### config.mk
export PLATFORM = asap7
export DESIGN_NAME = display_7seg_mux
export DESIGN_NICKNAME = d
export VERILOG_FILES = /design/src/rtl/display_pkg.sv /design/src/rtl/decod_bcd_7seg.sv /design/src/rtl/display_7seg_mux.sv
export SDC_FILE = /design/constraint.sdc
export NUM_CORES = 1
export LEC_CHECK = 0
export BUFFER_PORTS_ARGS = -buffer_cell BUFx2_ASAP7_75t_R
export CORE_AREA = 1 1 9.9 7.5
export CORNER = BC
export CTS_BUF_LIST = BUFx16f_ASAP7_75t_R
export DETAILED_ROUTE_END_ITERATION = 8
export DIE_AREA = 0 0 10.9 8.5
export PLACE_DENSITY_LB_ADDON = 0.15
export SLEW_MARGIN = 10
export SYNTH_ARGS = -nofsm -noshare
export SYNTH_HDL_FRONTEND = slang
export SYNTH_SLANG_ARGS = --single-unit
### constraint.sdc
# times in ps, capacitances in fF
create_clock -name clk -period 400 [get_ports clk]
set_input_delay 80 -clock clk [delete_from_list [all_inputs] [get_ports clk]]
set_output_delay 80 -clock clk [all_outputs]
set_load 2 [all_outputs]
### src/rtl/display_pkg.sv
`default_nettype none
// ============================================================================
// Module      : display_pkg
// Description : Shared state encoding and segment patterns for the
//               two-digit multiplexed 7-segment driver.
// Revision    : 1.0 - initial release
// ============================================================================
package display_pkg;

    typedef enum logic [1:0] {
        S_UNI  = 2'd0,
        S_GAP1 = 2'd1,
        S_DEC  = 2'd2,
        S_GAP2 = 2'd3
    } state_t;

    // Segment order {g,f,e,d,c,b,a}, active-low
    localparam logic [6:0] SEG_BLANK = 7'b1111111;
    localparam logic [6:0] SEG_DASH  = 7'b0111111;

    localparam logic [9:0][6:0] SEG_DIGITS = {
        7'b0010000,  // 9
        7'b0000000,  // 8
        7'b1111000,  // 7
        7'b0000010,  // 6
        7'b0010010,  // 5
        7'b0011001,  // 4
        7'b0110000,  // 3
        7'b0100100,  // 2
        7'b1111001,  // 1
        7'b1000000   // 0
    };

    // Anodes {decenas,unidades}, active-low
    localparam logic [1:0] AN_OFF = 2'b11;
    localparam logic [1:0] AN_UNI = 2'b10;
    localparam logic [1:0] AN_DEC = 2'b01;

endpackage
`default_nettype wire

### src/rtl/decod_bcd_7seg.sv
`default_nettype none
// ============================================================================
// Module      : decod_bcd_7seg
// Description : Combinational BCD to active-low 7-segment decoder; non-BCD
//               codes show a dash.
// Revision    : 1.0 - initial release
// ============================================================================
module decod_bcd_7seg
    import display_pkg::*;
(
    input  logic [3:0] i_bcd,
    output logic [6:0] o_seg
);

    always_comb begin
        o_seg = SEG_DASH;
        if (i_bcd <= 4'd9) begin
            o_seg = SEG_DIGITS[i_bcd];
        end
    end

endmodule
`default_nettype wire

### src/rtl/display_7seg_mux.sv
`default_nettype none
// ============================================================================
// Module      : display_7seg_mux
// Description : Two-digit common-anode display multiplexer with per-frame
//               digit snapshot, dead-time gaps and leading-zero blanking.
// Revision    : 1.0 - initial release
// ============================================================================
module display_7seg_mux
    import display_pkg::*;
#(
    parameter int DIV_REFRESH = 50000,
    parameter int DEAD_CYCLES = 500,
    parameter int BLANK_CERO  = 1
) (
    input  logic       clk,
    input  logic       rst,
    input  logic [3:0] unidades,
    input  logic [3:0] decenas,
    output logic [6:0] seg,
    output logic [1:0] an,
    output logic       frame
);

    localparam int c_cnt_max = (DIV_REFRESH > DEAD_CYCLES) ? DIV_REFRESH : DEAD_CYCLES;
    localparam int c_cnt_w   = (c_cnt_max > 1) ? $clog2(c_cnt_max) : 1;
    localparam logic [c_cnt_w-1:0] c_last_lit = c_cnt_w'(DIV_REFRESH - 1);
    localparam logic [c_cnt_w-1:0] c_last_gap = c_cnt_w'(DEAD_CYCLES - 1);

    state_t               r_state;
    state_t               w_state_next;
    logic [c_cnt_w-1:0]   r_cnt;
    logic [c_cnt_w-1:0]   w_cnt_next;
    logic [3:0]           r_snap_uni;
    logic [3:0]           r_snap_dec;
    logic [3:0]           w_snap_uni_next;
    logic [3:0]           w_snap_dec_next;
    logic                 w_last;
    logic                 w_enter_uni;
    logic [3:0]           w_sel_bcd;
    logic [6:0]           w_sel_seg;
    logic [6:0]           w_seg_next;
    logic [1:0]           w_an_next;
    logic                 w_frame_next;
    logic [6:0]           r_seg;
    logic [1:0]           r_an;
    logic                 r_frame;

    // Dwell counter counts up from 0 on each state entry
    always_comb begin
        w_state_next = r_state;
        w_cnt_next   = r_cnt + 1'b1;
        w_last       = 1'b0;

        case (r_state)
            S_UNI, S_DEC: w_last = (r_cnt == c_last_lit);
            default:      w_last = (r_cnt == c_last_gap);
        endcase

        if (w_last) begin
            w_cnt_next = '0;
            case (r_state)
                S_UNI:   w_state_next = S_GAP1;
                S_GAP1:  w_state_next = S_DEC;
                S_DEC:   w_state_next = S_GAP2;
                default: w_state_next = S_UNI;
            endcase
        end

        w_enter_uni     = w_last && (r_state == S_GAP2);
        w_snap_uni_next = w_enter_uni ? unidades : r_snap_uni;
        w_snap_dec_next = w_enter_uni ? decenas  : r_snap_dec;
        w_sel_bcd       = (w_state_next == S_DEC) ? w_snap_dec_next : w_snap_uni_next;
    end

    decod_bcd_7seg u_decod (
        .i_bcd (w_sel_bcd),
        .o_seg (w_sel_seg)
    );

    // Outputs are computed for the state being entered so they register together
    always_comb begin
        w_an_next    = AN_OFF;
        w_seg_next   = SEG_BLANK;
        w_frame_next = w_enter_uni;

        case (w_state_next)
            S_UNI: begin
                w_an_next  = AN_UNI;
                w_seg_next = w_sel_seg;
            end
            S_DEC: begin
                if (!((BLANK_CERO != 0) && (w_snap_dec_next == 4'd0))) begin
                    w_an_next  = AN_DEC;
                    w_seg_next = w_sel_seg;
                end
            end
            default: begin
                w_an_next  = AN_OFF;
                w_seg_next = SEG_BLANK;
            end
        endcase
    end

    always_ff @(posedge clk) begin
        if (rst) begin
            r_state    <= S_GAP2;
            r_cnt      <= '0;
            r_snap_uni <= 4'd0;
            r_snap_dec <= 4'd0;
            r_an       <= AN_OFF;
            r_seg      <= SEG_BLANK;
            r_frame    <= 1'b0;
        end else begin
            r_state    <= w_state_next;
            r_cnt      <= w_cnt_next;
            r_snap_uni <= w_snap_uni_next;
            r_snap_dec <= w_snap_dec_next;
            r_an       <= w_an_next;
            r_seg      <= w_seg_next;
            r_frame    <= w_frame_next;
        end
    end

    assign seg   = r_seg;
    assign an    = r_an;
    assign frame = r_frame;

endmodule
`default_nettype wire
==> results of run 1 <==
-- where the power goes --
part	internal, mW	switching (mW)
Clock	0.138	0.0605
Sequential	0.138	0.00134
Combinational	0.00400	0.00349
-- worst max-delay path, cell delays in order, from the launching register on --
cell and delay (ps):
DFFHQNx1 55, INVx1 20, OR5x1 39, AOI22x1 33, NAND2x1 31, OA21x2 33
OR3x1 24, NOR2x1 10, AO221x1 33, AO211x2 22
-- final cells by class --
class / count / area, um2 / area share (%)
multi-input cells: 144 / 14.43 / 46.72
clock buffers: 6 / 1.925 / 6.229
flip-flops and latches: 36 / 10.50 / 33.98
well taps: 46 / 1.341 / 4.342
inverters: 27 / 1.181 / 3.823
clock inverters: 2 / 0.1312 / 0.4247
repair buffers: 19 / 1.385 / 4.483
-- worst paths after layout --
check / to / startpoint / cells past startpoint / slack, ps
max: seg[3] / r_state[0] / 9 / 86
min: r_snap_uni[3] / r_snap_uni[3] / 2 / 48
max reg2reg: seg[3] / r_state[0] / 9 / 86
min reg2reg: r_snap_uni[3] / r_snap_uni[3] / 2 / 48
-- sequential cells by signal, indices dropped and copies added (netlist names) --
register    cells
an              2
frame           1
r_cnt          16
r_snap_dec      4
r_snap_uni      4
r_state         2
seg             7
-- stage by stage --
step	power, mW	setup slack, ps
2_1_floorplan	0.1479	104.4
4_1_cts	0.3472	89.61
3_3_place_gp	0.1502	83.96
3_5_place_dp	0.1501	85.57
5_1_grt	0.3521	77.93
6_report	0.3454	85.88
-- cell usage in the layout (no fill, tap or decap), drive strengths merged, types with 4 or more instances in the layout --
master and instances:
BUF 25, AO21 19, OA21 8, AOI21 4, AND2 12, NOR2 9
AND3 22, OR2 11, INV 29, DFFHQN 36, AND4 6, NAND2 19
OR3 15
-- logic make-up (layout without fill, tap and decap cells) --
family                 count (synthesis)  count (layout)  share of synthesized area (%)
AO/OA/AOI/OAI                         42              42                          17.51
AND/OR/NAND/NOR                       99              99                          34.53
flip-flops                            36              36                          39.15
XOR/XNOR                               3               3                          1.794
buffers and inverters                 36              54                          7.015
-- routing by layer --
layer | global-route usage, % | vias up | routed length, um
M1 | - | 755 | -
M2 | 15.20 | 886 | 210
M3 | 8.434 | 80 | 151
M4 | 2.437 | 13 | 31
M5 | 1.730 | 0 | 10
M6 | 0 | 0 | 0
M7 | 0 | - | 0
==> metrics.md, run 1 <==
| Metric | Value |
|---|---|
| VDD IR max | 0.003700 V |
| Die area | 92.65 um2 |
| Sequential fraction of the synthesis area | 39.15% |
| HP Class | flip-flop to flip-flop |
| Main synth FF type | DFFHQNx1 |
| Core area | 55.00 um2 |
| Startpoint types | flip-flop |
| Worst skew pair latency | 32 ps |
| Layout Area Growth over Synthesis | 15.22% |
| WL final | 403 um |
| Final Max Slew Viols | 0 |
| Period utilization | 78.53% |
| Filler instances | 291 |
| Final net count | 243 |
| First DRT Iteration DRCs | 50 |
| Total number of vias | 1734 |
| Post-Layout Cell Count | 280 |
| Count leader, synth | DFFHQNx1 |
| Worst Skew | 2.774 ps |
| Die X | 10.90 um |
| Pin count of the biggest net entering global routing | 17 |
| # rows | 23 |
| RSZ-0062 raised after global routing | false |
| Syn nets | 226 |
| Total track usage | 5.673% |
| Initial Util | 48.75% |
| Diodes inserted | 0 |
| Netlist cell types | 35 |
| Non-Filler Cell Area, Final | 30.90 um2 |
| CTS Buf Count | 5 |
| Synth async-reset ratio | 0% |
| Post-DP HPWL | 302.7 um |
| Yosys reg bits | 36 |
| Crit path required time | 423 ps |
| Area share of the leading cell type in the synthesized netlist | 39.15% |
| Via-to-Cell Ratio | 6.193 |
| CTS Root Cell | BUFx16f |
| Syn Inst Count | 216 |
| Placed insts | 272 |
| CTS tree | done |
| Max-cap check violation count | 0 |
| PwrDens | 11180 nW/um2 |
| Vias in the first global route | 1510 |
| CTS Hold Bufs | 0 |
| I/O pins | 20 |
| Worst slew margin | 73.47% |
| Lkg Pwr | 21.33 nW |
| Synth warn | 1 |
| Clk slew on worst S/H paths | 8 ps |
| Share of cells above drive strength 1 | 31.20% |
| DR DRC count | 0 |
| Average wire per standard cell | 1.439 um |
| ANT nets after route | 0 |
| Area leader, netlist | DFFHQNx1 |
| Post-Syn Area per Cell | 0.1241 um2 |
| Initial DRT Pass Iterations | 2 |
| H-tree depth | 2 |
| Dpl cell area | 28.84 um2 |
| Max Fclk | 3184 MHz |
| Top cells by area, synth | DFFHQNx1, AND3x1, AO21x1, NAND2x1, INVx1 |
| CTS max path bufs | 2 |
| Mapped Area | 26.81 um2 |
| Tmin final | 314.1 ps |
| Setup Viol. Count Final | 0 |
| Min Hold Slack | 47.81 ps |
| WS Path Type | flip-flop to flip-flop |
| PortBufs | 19 |
| Clock Sinks | 36 |
| Crit end category | flip-flop |
| Chip height | 8.500 um |
| Fin Setup TNS | 0 ps |
| Post-synth top cells | DFFHQNx1, INVx1, AND3x1 |
| Post-CTS setup buffer count | 0 |
| Measured slew at the worst slew-check pin | 84.88 ps |
| Final Hold Fails | 0 |
| GRT overflow | 0 |
| Cts repair resizes | 0 |
| Routability cong. | 0.5216 |
| Status | finished, final reports clean |
| Worst EP arrival | 337 ps |
| First-pass GRT wire length | 670 um |
| Max FO, Critical Path | 12 |
| Final core utilization | 56.18% |
No activity file was read; power rests on OpenSTA's default activity.
==> inputs of run 2 (changes only) <==
Clock period 400 ps to 280 ps, I/O delays scaled along.
==> metrics.md, run 2 (synthesized netlist as in run 1, its figures left out) <==
| Metric | Value |
|---|---|
| Status | finished, final reports clean |
| Startpoint types | flip-flop |
| Vias in the first global route | 1590 (+5.3%) |
| Post-Layout Cell Count | 298 (+6.4%) |
| Most frequent cells in the layout | DFFHQNx1, INVx1, AND3x1 |
| Total track usage | 5.985% (+0.31 points) |
| FF-to-FF setup slack | 5 ps (-81 ps) |
| Max Fclk | 3635 MHz (+14%) |
| GRT overflow | 0 (unchanged) |
| Crit path buf inv count | 0 (-1) |
| CTS Root Cell | BUFx16f |
| HP Class | primary input to flip-flop |
| Layout Area Growth over Synthesis | 20.17% |
| R2R cell count | 9 (unchanged) |
| Cts repair resizes | 0 (unchanged) |
| Chip height | 8.500 um (unchanged) |
| Die X | 10.90 um (unchanged) |
| Clock Sinks | 36 (unchanged) |
| Max-cap check violation count | 0 (unchanged) |
| CP endpoint | r_cnt[15] |
| DR DRC count | 0 (unchanged) |
| VDD IR max | 0.005877 V (+59%) |
| Filler instances | 325 (+12%) |
| CTS Buf Count | 5 (unchanged) |
| Diodes inserted | 0 (unchanged) |
| CTS max path bufs | 2 (unchanged) |
| WS Path Type | flip-flop to flip-flop |
| Most common cell after layout, fill and taps aside | DFFHQNx1 |
| Final net count | 262 (+7.8%) |
| Initial DRT Pass Iterations | 3 (+1) |
| WL final | 430 um (+6.7%) |
| Die area | 92.65 um2 (unchanged) |
| # rows | 23 (unchanged) |
| M3 wire len | 162 um (+7.3%) |
| Via-to-Cell Ratio | 6.094 (-1.6%) |
| GR peak layer | M2 |
| Final WS setup | 4.921 ps (-80.96 ps) |
| PortBufs | 19 (unchanged) |
| Total power | 457.6 uW (+32%) |
| Placed insts | 290 (+6.6%) |
| Tmin final | 275.1 ps (-39.04 ps) |
| Pin count of the biggest net entering global routing | 17 (unchanged) |
| Worst skew pair latency | 32 ps (about the same) |
| Crit path max-delay cell type | DFFHQNx1 |
| I/O pins | 20 (unchanged) |
| CP Depth | 9 (unchanged) |
| Crit. Startpoint | r_cnt[1] |
| Worst Skew | 2.415 ps (-0.3593 ps) |
| Dpl ws | 3.031 ps (-82.54 ps) |
| Sequence of cells on the critical path | OR4x2, OR2x2, OR3x2, OR3x2, OR3x2, OR3x2, OR3x1, XOR2x2, AND2x4 |
| Total number of vias | 1816 (+4.7%) |
| M4 wire len | 30 um (-3.2%) |
| Crit end category | flip-flop |
| Wl on M2 | 230 um (+9.5%) |
| Share of cells above drive strength 1 | 36.11% (+4.9 points) |
| Post-CTS setup buffer count | 0 (unchanged) |
| Largest Register | r_cnt |
| Family with the most delay on the worst path | simple AND/OR/NAND/NOR gates |
| Max FFs per register | 16 (unchanged) |
| Routability cong. | 0.5136 (-1.5%) |
| Clk slew on worst S/H paths | 9 ps (about the same) |
| Max FO, Critical Path | 4 (-8) |
| CTS Hold Bufs | 0 (unchanged) |
| CP dominant cell by count | OR3x2 |
| Worst r2r src | r_cnt[1] |
| Post-DP HPWL | 330.5 um (+9.2%) |
| Crit path required time | 301 ps (-122 ps) |
| ANT nets after route | 0 (unchanged) |
| PwrDens | 14200 nW/um2 (+27%) |
| Worst slew margin | 73.10% (-0.37 points) |
| Measured slew at the worst slew-check pin | 86.07 ps (+1.185 ps) |
| Final core utilization | 58.59% (+2.4 points) |
| Period utilization | 98.24% (+20 points) |
| GR Layer Usage M3 | 8.788% (+0.35 points) |
| GRT M4 Usage | 2.309% (-0.13 points) |
| Final Max Slew Viols | 0 (unchanged) |
| First-pass GRT wire length | 702 um (+4.8%) |
| Final Hold Fails | 0 (unchanged) |
| Lkg Pwr | 23.61 nW (+11%) |
| Worst EP arrival | 296 ps (-41 ps) |
| RSZ-0062 raised after global routing | false |
| Capturing point of the worst reg2reg path | r_cnt[15] |
| First DRT Iteration DRCs | 40 (-20%) |
| Core area | 55.00 um2 (unchanged) |
| Grt M2 use | 16.54% (+1.3 points) |
| CTS tree | done |
| Initial Util | 48.75% (unchanged) |
| Highest cell delay on the worst timing path | 44 ps (-11 ps) |
| H-tree depth | 2 (unchanged) |
| Average wire per standard cell | 1.443 um (+0.25%) |
| Setup Viol. Count Final | 0 (unchanged) |
-- run 2: worst min-delay path by stage --
stage | from | end | slack, ps | depth (start not counted)
2_1_floorplan | r_snap_uni[3] | r_snap_uni[3] | 44 | 2
3_3_place_gp | r_snap_uni[3] | r_snap_uni[3] | 46 | 2
3_5_place_dp | r_snap_uni[3] | r_snap_uni[3] | 46 | 2
4_1_cts | rst | r_snap_uni[3] | 43 | 2
5_1_grt | rst | r_snap_uni[1] | 44 | 2
6_report | rst | r_snap_uni[3] | 43 | 2
-- run 2: metrics by stage --
stage	cell area, um2	hold slack (ps)	setup TNS, ps
after floorplan	26.81	43.72	-11.50
after global placement	30.41	46.38	0
after detailed placement	30.41	46.40	0
after CTS	32.13	42.60	0
after global routing	32.22	44.42	0
final	32.22	43.38	0
-- run 2: per-layer routing --
| layer | up-vias | part of all wire (%) |
|---|---|---|
| M6 | 0 | 0 |
| M7 | - | 0 |
| M1 | 792 | - |
| M4 | 8 | 7.0 |
| M2 | 940 | 53 |
| M5 | 0 | 1.4 |
| M3 | 76 | 38 |
-- run 2: report_power, final --
| group | total [mW] | switching (mW) | internal, mW | leakage [nW] |
|---|---|---|---|---|
| sequential | 0.199 | 0.00129 | 0.197 | 5.47 |
| clock | 0.245 | 0.0811 | 0.164 | 1.70 |
| combinational | 0.0135 | 0.00614 | 0.00730 | 16.4 |
-- run 2: final cells by class --
type	instances	area, um2	area share [%]
Multi-Input combinational cell	144	14.43	44.80
Sequential cell	36	10.50	32.58
Timing Repair Buffer	38	3.047	9.457
Clock buffer	5	1.604	4.977
Tap cell	46	1.341	4.163
Inverter	27	1.181	3.665
Clock inverter	2	0.1166	0.3620
==> inputs of run 3 (changes only) <==
Settings changed: PLACE_DENSITY from default to 0.79, PLACE_DENSITY_LB_ADDON 0.15 to default, SETUP_SLACK_MARGIN from default to 2.0.
==> metrics.md, run 3 (synthesized netlist as in run 1, its figures left out) <==
| Metric | Value |
|---|---|
| Largest Register | r_cnt |
| Dpl cell area | 30.91 um2 (+1.6%) |
| Via-to-Cell Ratio | 6.155 (+1.0%) |
| Layout Area Growth over Synthesis | 22.02% |
| I/O pins | 20 (unchanged) |
| Final Hold Fails | 0 (unchanged) |
| Core area | 55.00 um2 (unchanged) |
| Hold EP | r_snap_uni[1] |
| Die X | 10.90 um (unchanged) |
| Clock Sinks | 36 (unchanged) |
| M3 wire len | 172 um (+6.2%) |
| Setup Viol. Count Final | 0 (unchanged) |
| FF-to-FF setup slack | 9 ps (+4 ps) |
| Pin count of the biggest net entering global routing | 17 (unchanged) |
| Average wire per standard cell | 1.429 um (-0.96%) |
| Vias in the first global route | 1649 (+3.7%) |
| Period utilization | 96.86% (-1.4 points) |
| Max FO, Critical Path | 4 (unchanged) |
| Measured slew at the worst slew-check pin | 86.45 ps (+0.3816 ps) |
| Lkg Pwr | 24.28 nW (+2.9%) |
| Hold depth | 2 (unchanged) |
| Worst r2r src | r_cnt[1] |
| Total track usage | 5.992% (+0.0073 points) |
| Max Fclk | 3687 MHz (+1.4%) |
| Routability cong. | 0.5169 (+0.64%) |
| First-pass GRT wire length | 710 um (+1.1%) |
| Highest cell delay on the worst timing path | 45 ps (+2 ps) |
| Share of cells above drive strength 1 | 37.35% (+1.2 points) |
| Sequence of cells on the critical path | OR4x2, OR2x2, OR3x2, OR3x2, OR3x2, OR3x2, OR3x1, XOR2x2, AND2x4 |
| Status | finished, final reports clean |
| Capturing point of the worst reg2reg path | r_cnt[15] |
| CP dominant cell by count | OR3x2 |
| ANT nets after route | 0 (unchanged) |
| Worst slew margin | 72.98% (-0.12 points) |
| Register Area | 10.50 um2 (unchanged) |
| CTS Buf Count | 5 (unchanged) |
| Non-Filler Cell Area, Final | 32.72 um2 (+1.5%) |
| Min Hold Slack | 42.89 ps (-0.4851 ps) |
| Initial Util | 48.75% (unchanged) |
| Most frequent cells in the layout | DFFHQNx1, INVx1, BUFx3 |
| Footprint of the multi-input gates | 14.43 um2 (unchanged) |
| Total number of vias | 1865 (+2.7%) |
| Wl on M2 | 208 um (-9.6%) |
| Clk slew on worst S/H paths | 8 ps (about the same) |
| PortBufs | 19 (unchanged) |
| CTS Root Cell | BUFx16f |
| Total power | 455.6 uW (-0.44%) |
| Crit end category | flip-flop |
| Crit. Startpoint | r_cnt[1] |
| Max FFs per register | 16 (unchanged) |
| PwrDens | 13920 nW/um2 (-2.0%) |
| Die area | 92.65 um2 (unchanged) |
| R2R cell count | 9 (unchanged) |
| DR DRC count | 0 (unchanged) |
| Post-DP HPWL | 345.2 um (+4.4%) |
| Chip height | 8.500 um (unchanged) |
| Final Max Slew Viols | 0 (unchanged) |
| Startpoint types | flip-flop |
| Tmin final | 271.2 ps (-3.866 ps) |
| Final net count | 267 (+1.9%) |
| Worst EP arrival | 293 ps (-3 ps) |
| Crit path max-delay cell type | DFFHQNx1 |
| Initial DRT Pass Iterations | 4 (+1) |
| Worst skew pair latency | 31 ps (about the same) |
| Filler instances | 280 (-14%) |
| GRT overflow | 0 (unchanged) |
| Cts repair resizes | 0 (unchanged) |
| Max-cap check violation count | 0 (unchanged) |
| CTS tree | done |
| Hold wc startpoint | rst |
| First DRT Iteration DRCs | 20 (-50%) |
| RSZ-0062 raised after global routing | false |
| # rows | 23 (unchanged) |
| WS Path Type | flip-flop to flip-flop |
| M4 wire len | 38 um (+27%) |
| H-tree depth | 2 (unchanged) |
| Diodes inserted | 0 (unchanged) |
| WL final | 433 um (+0.70%) |
| Final core utilization | 59.49% (+0.90 points) |
| Most common cell after layout, fill and taps aside | DFFHQNx1 |
| HP Class | primary input to flip-flop |
| Worst Skew | 2.253 ps (-0.1613 ps) |
| CTS max path bufs | 2 (unchanged) |
| Crit path required time | 301 ps (about the same) |
| VDD IR max | 0.006229 V (+6.0%) |
==> run 3: changes by cell type in the layout (fill, tap and decap cells not counted) <==
cell and delta:
BUFx3 +4, BUFx6f +1
==> run 3: worst max-delay path by stage <==
stage / endpoint / slack (ps)
2_1_floorplan: r_cnt[15] / -11
3_3_place_gp: r_cnt[15] / 8
3_5_place_dp: r_cnt[15] / 5
4_1_cts: r_cnt[15] / 7
5_1_grt: r_cnt[15] / 4
6_report: r_cnt[15] / 9
==> run 3: layer usage <==
layer	global-route usage [%]	part of all wire (%)	up-vias
M7	0	0	-
M6	0	0	0
M5	2.018	3.0	0
M4	2.052	8.8	10
M3	10.06	40	88
M2	15.12	48	965
M1	-	-	802
==> run 3: timing repair <==
| item | 4_1_cts | 5_1_grt |
|---|---|---|
| setup buffers | 0 | 1 |
| hold buffers | 0 | 0 |
| endpoints found under the setup margin | 0 | 1 |
==> run 3: through the flow <==
| step | setup TNS, ps | cells | setup slack (ps) |
|---|---|---|---|
| finish | 0 | 303 | 8.787 |
| detailed placement | 0 | 295 | 4.833 |
| global placement | 0 | 295 | 7.529 |
| global route | 0 | 303 | 4.093 |
| floorplan | -11.50 | 216 | -11.46 |
| CTS | 0 | 302 | 6.663 |
==> run 3: final cells by class <==
cell class,count,share of cell area [%]
Sequential cell,36,32.09
Multi-Input combinational cell,144,44.12
Tap cell,46,4.100
Inverter,27,3.610
Timing Repair Buffer,43,10.83
Clock inverter,2,0.3565
Clock buffer,5,4.902
==> run 3: power breakdown <==
part / switching, mW / internal (mW)
clock network: 0.0799 / 0.164
registers: 0.00162 / 0.197
logic: 0.00569 / 0.00659
total: 0.0872 / 0.368
==> run 3: worst max-delay path, delay by kind of cell, from the launching register on <==
kind,cells,cell delay (ps)
and+or+nand+nor,8,190
DFF,1,45
xor gates and xnor gates,1,25
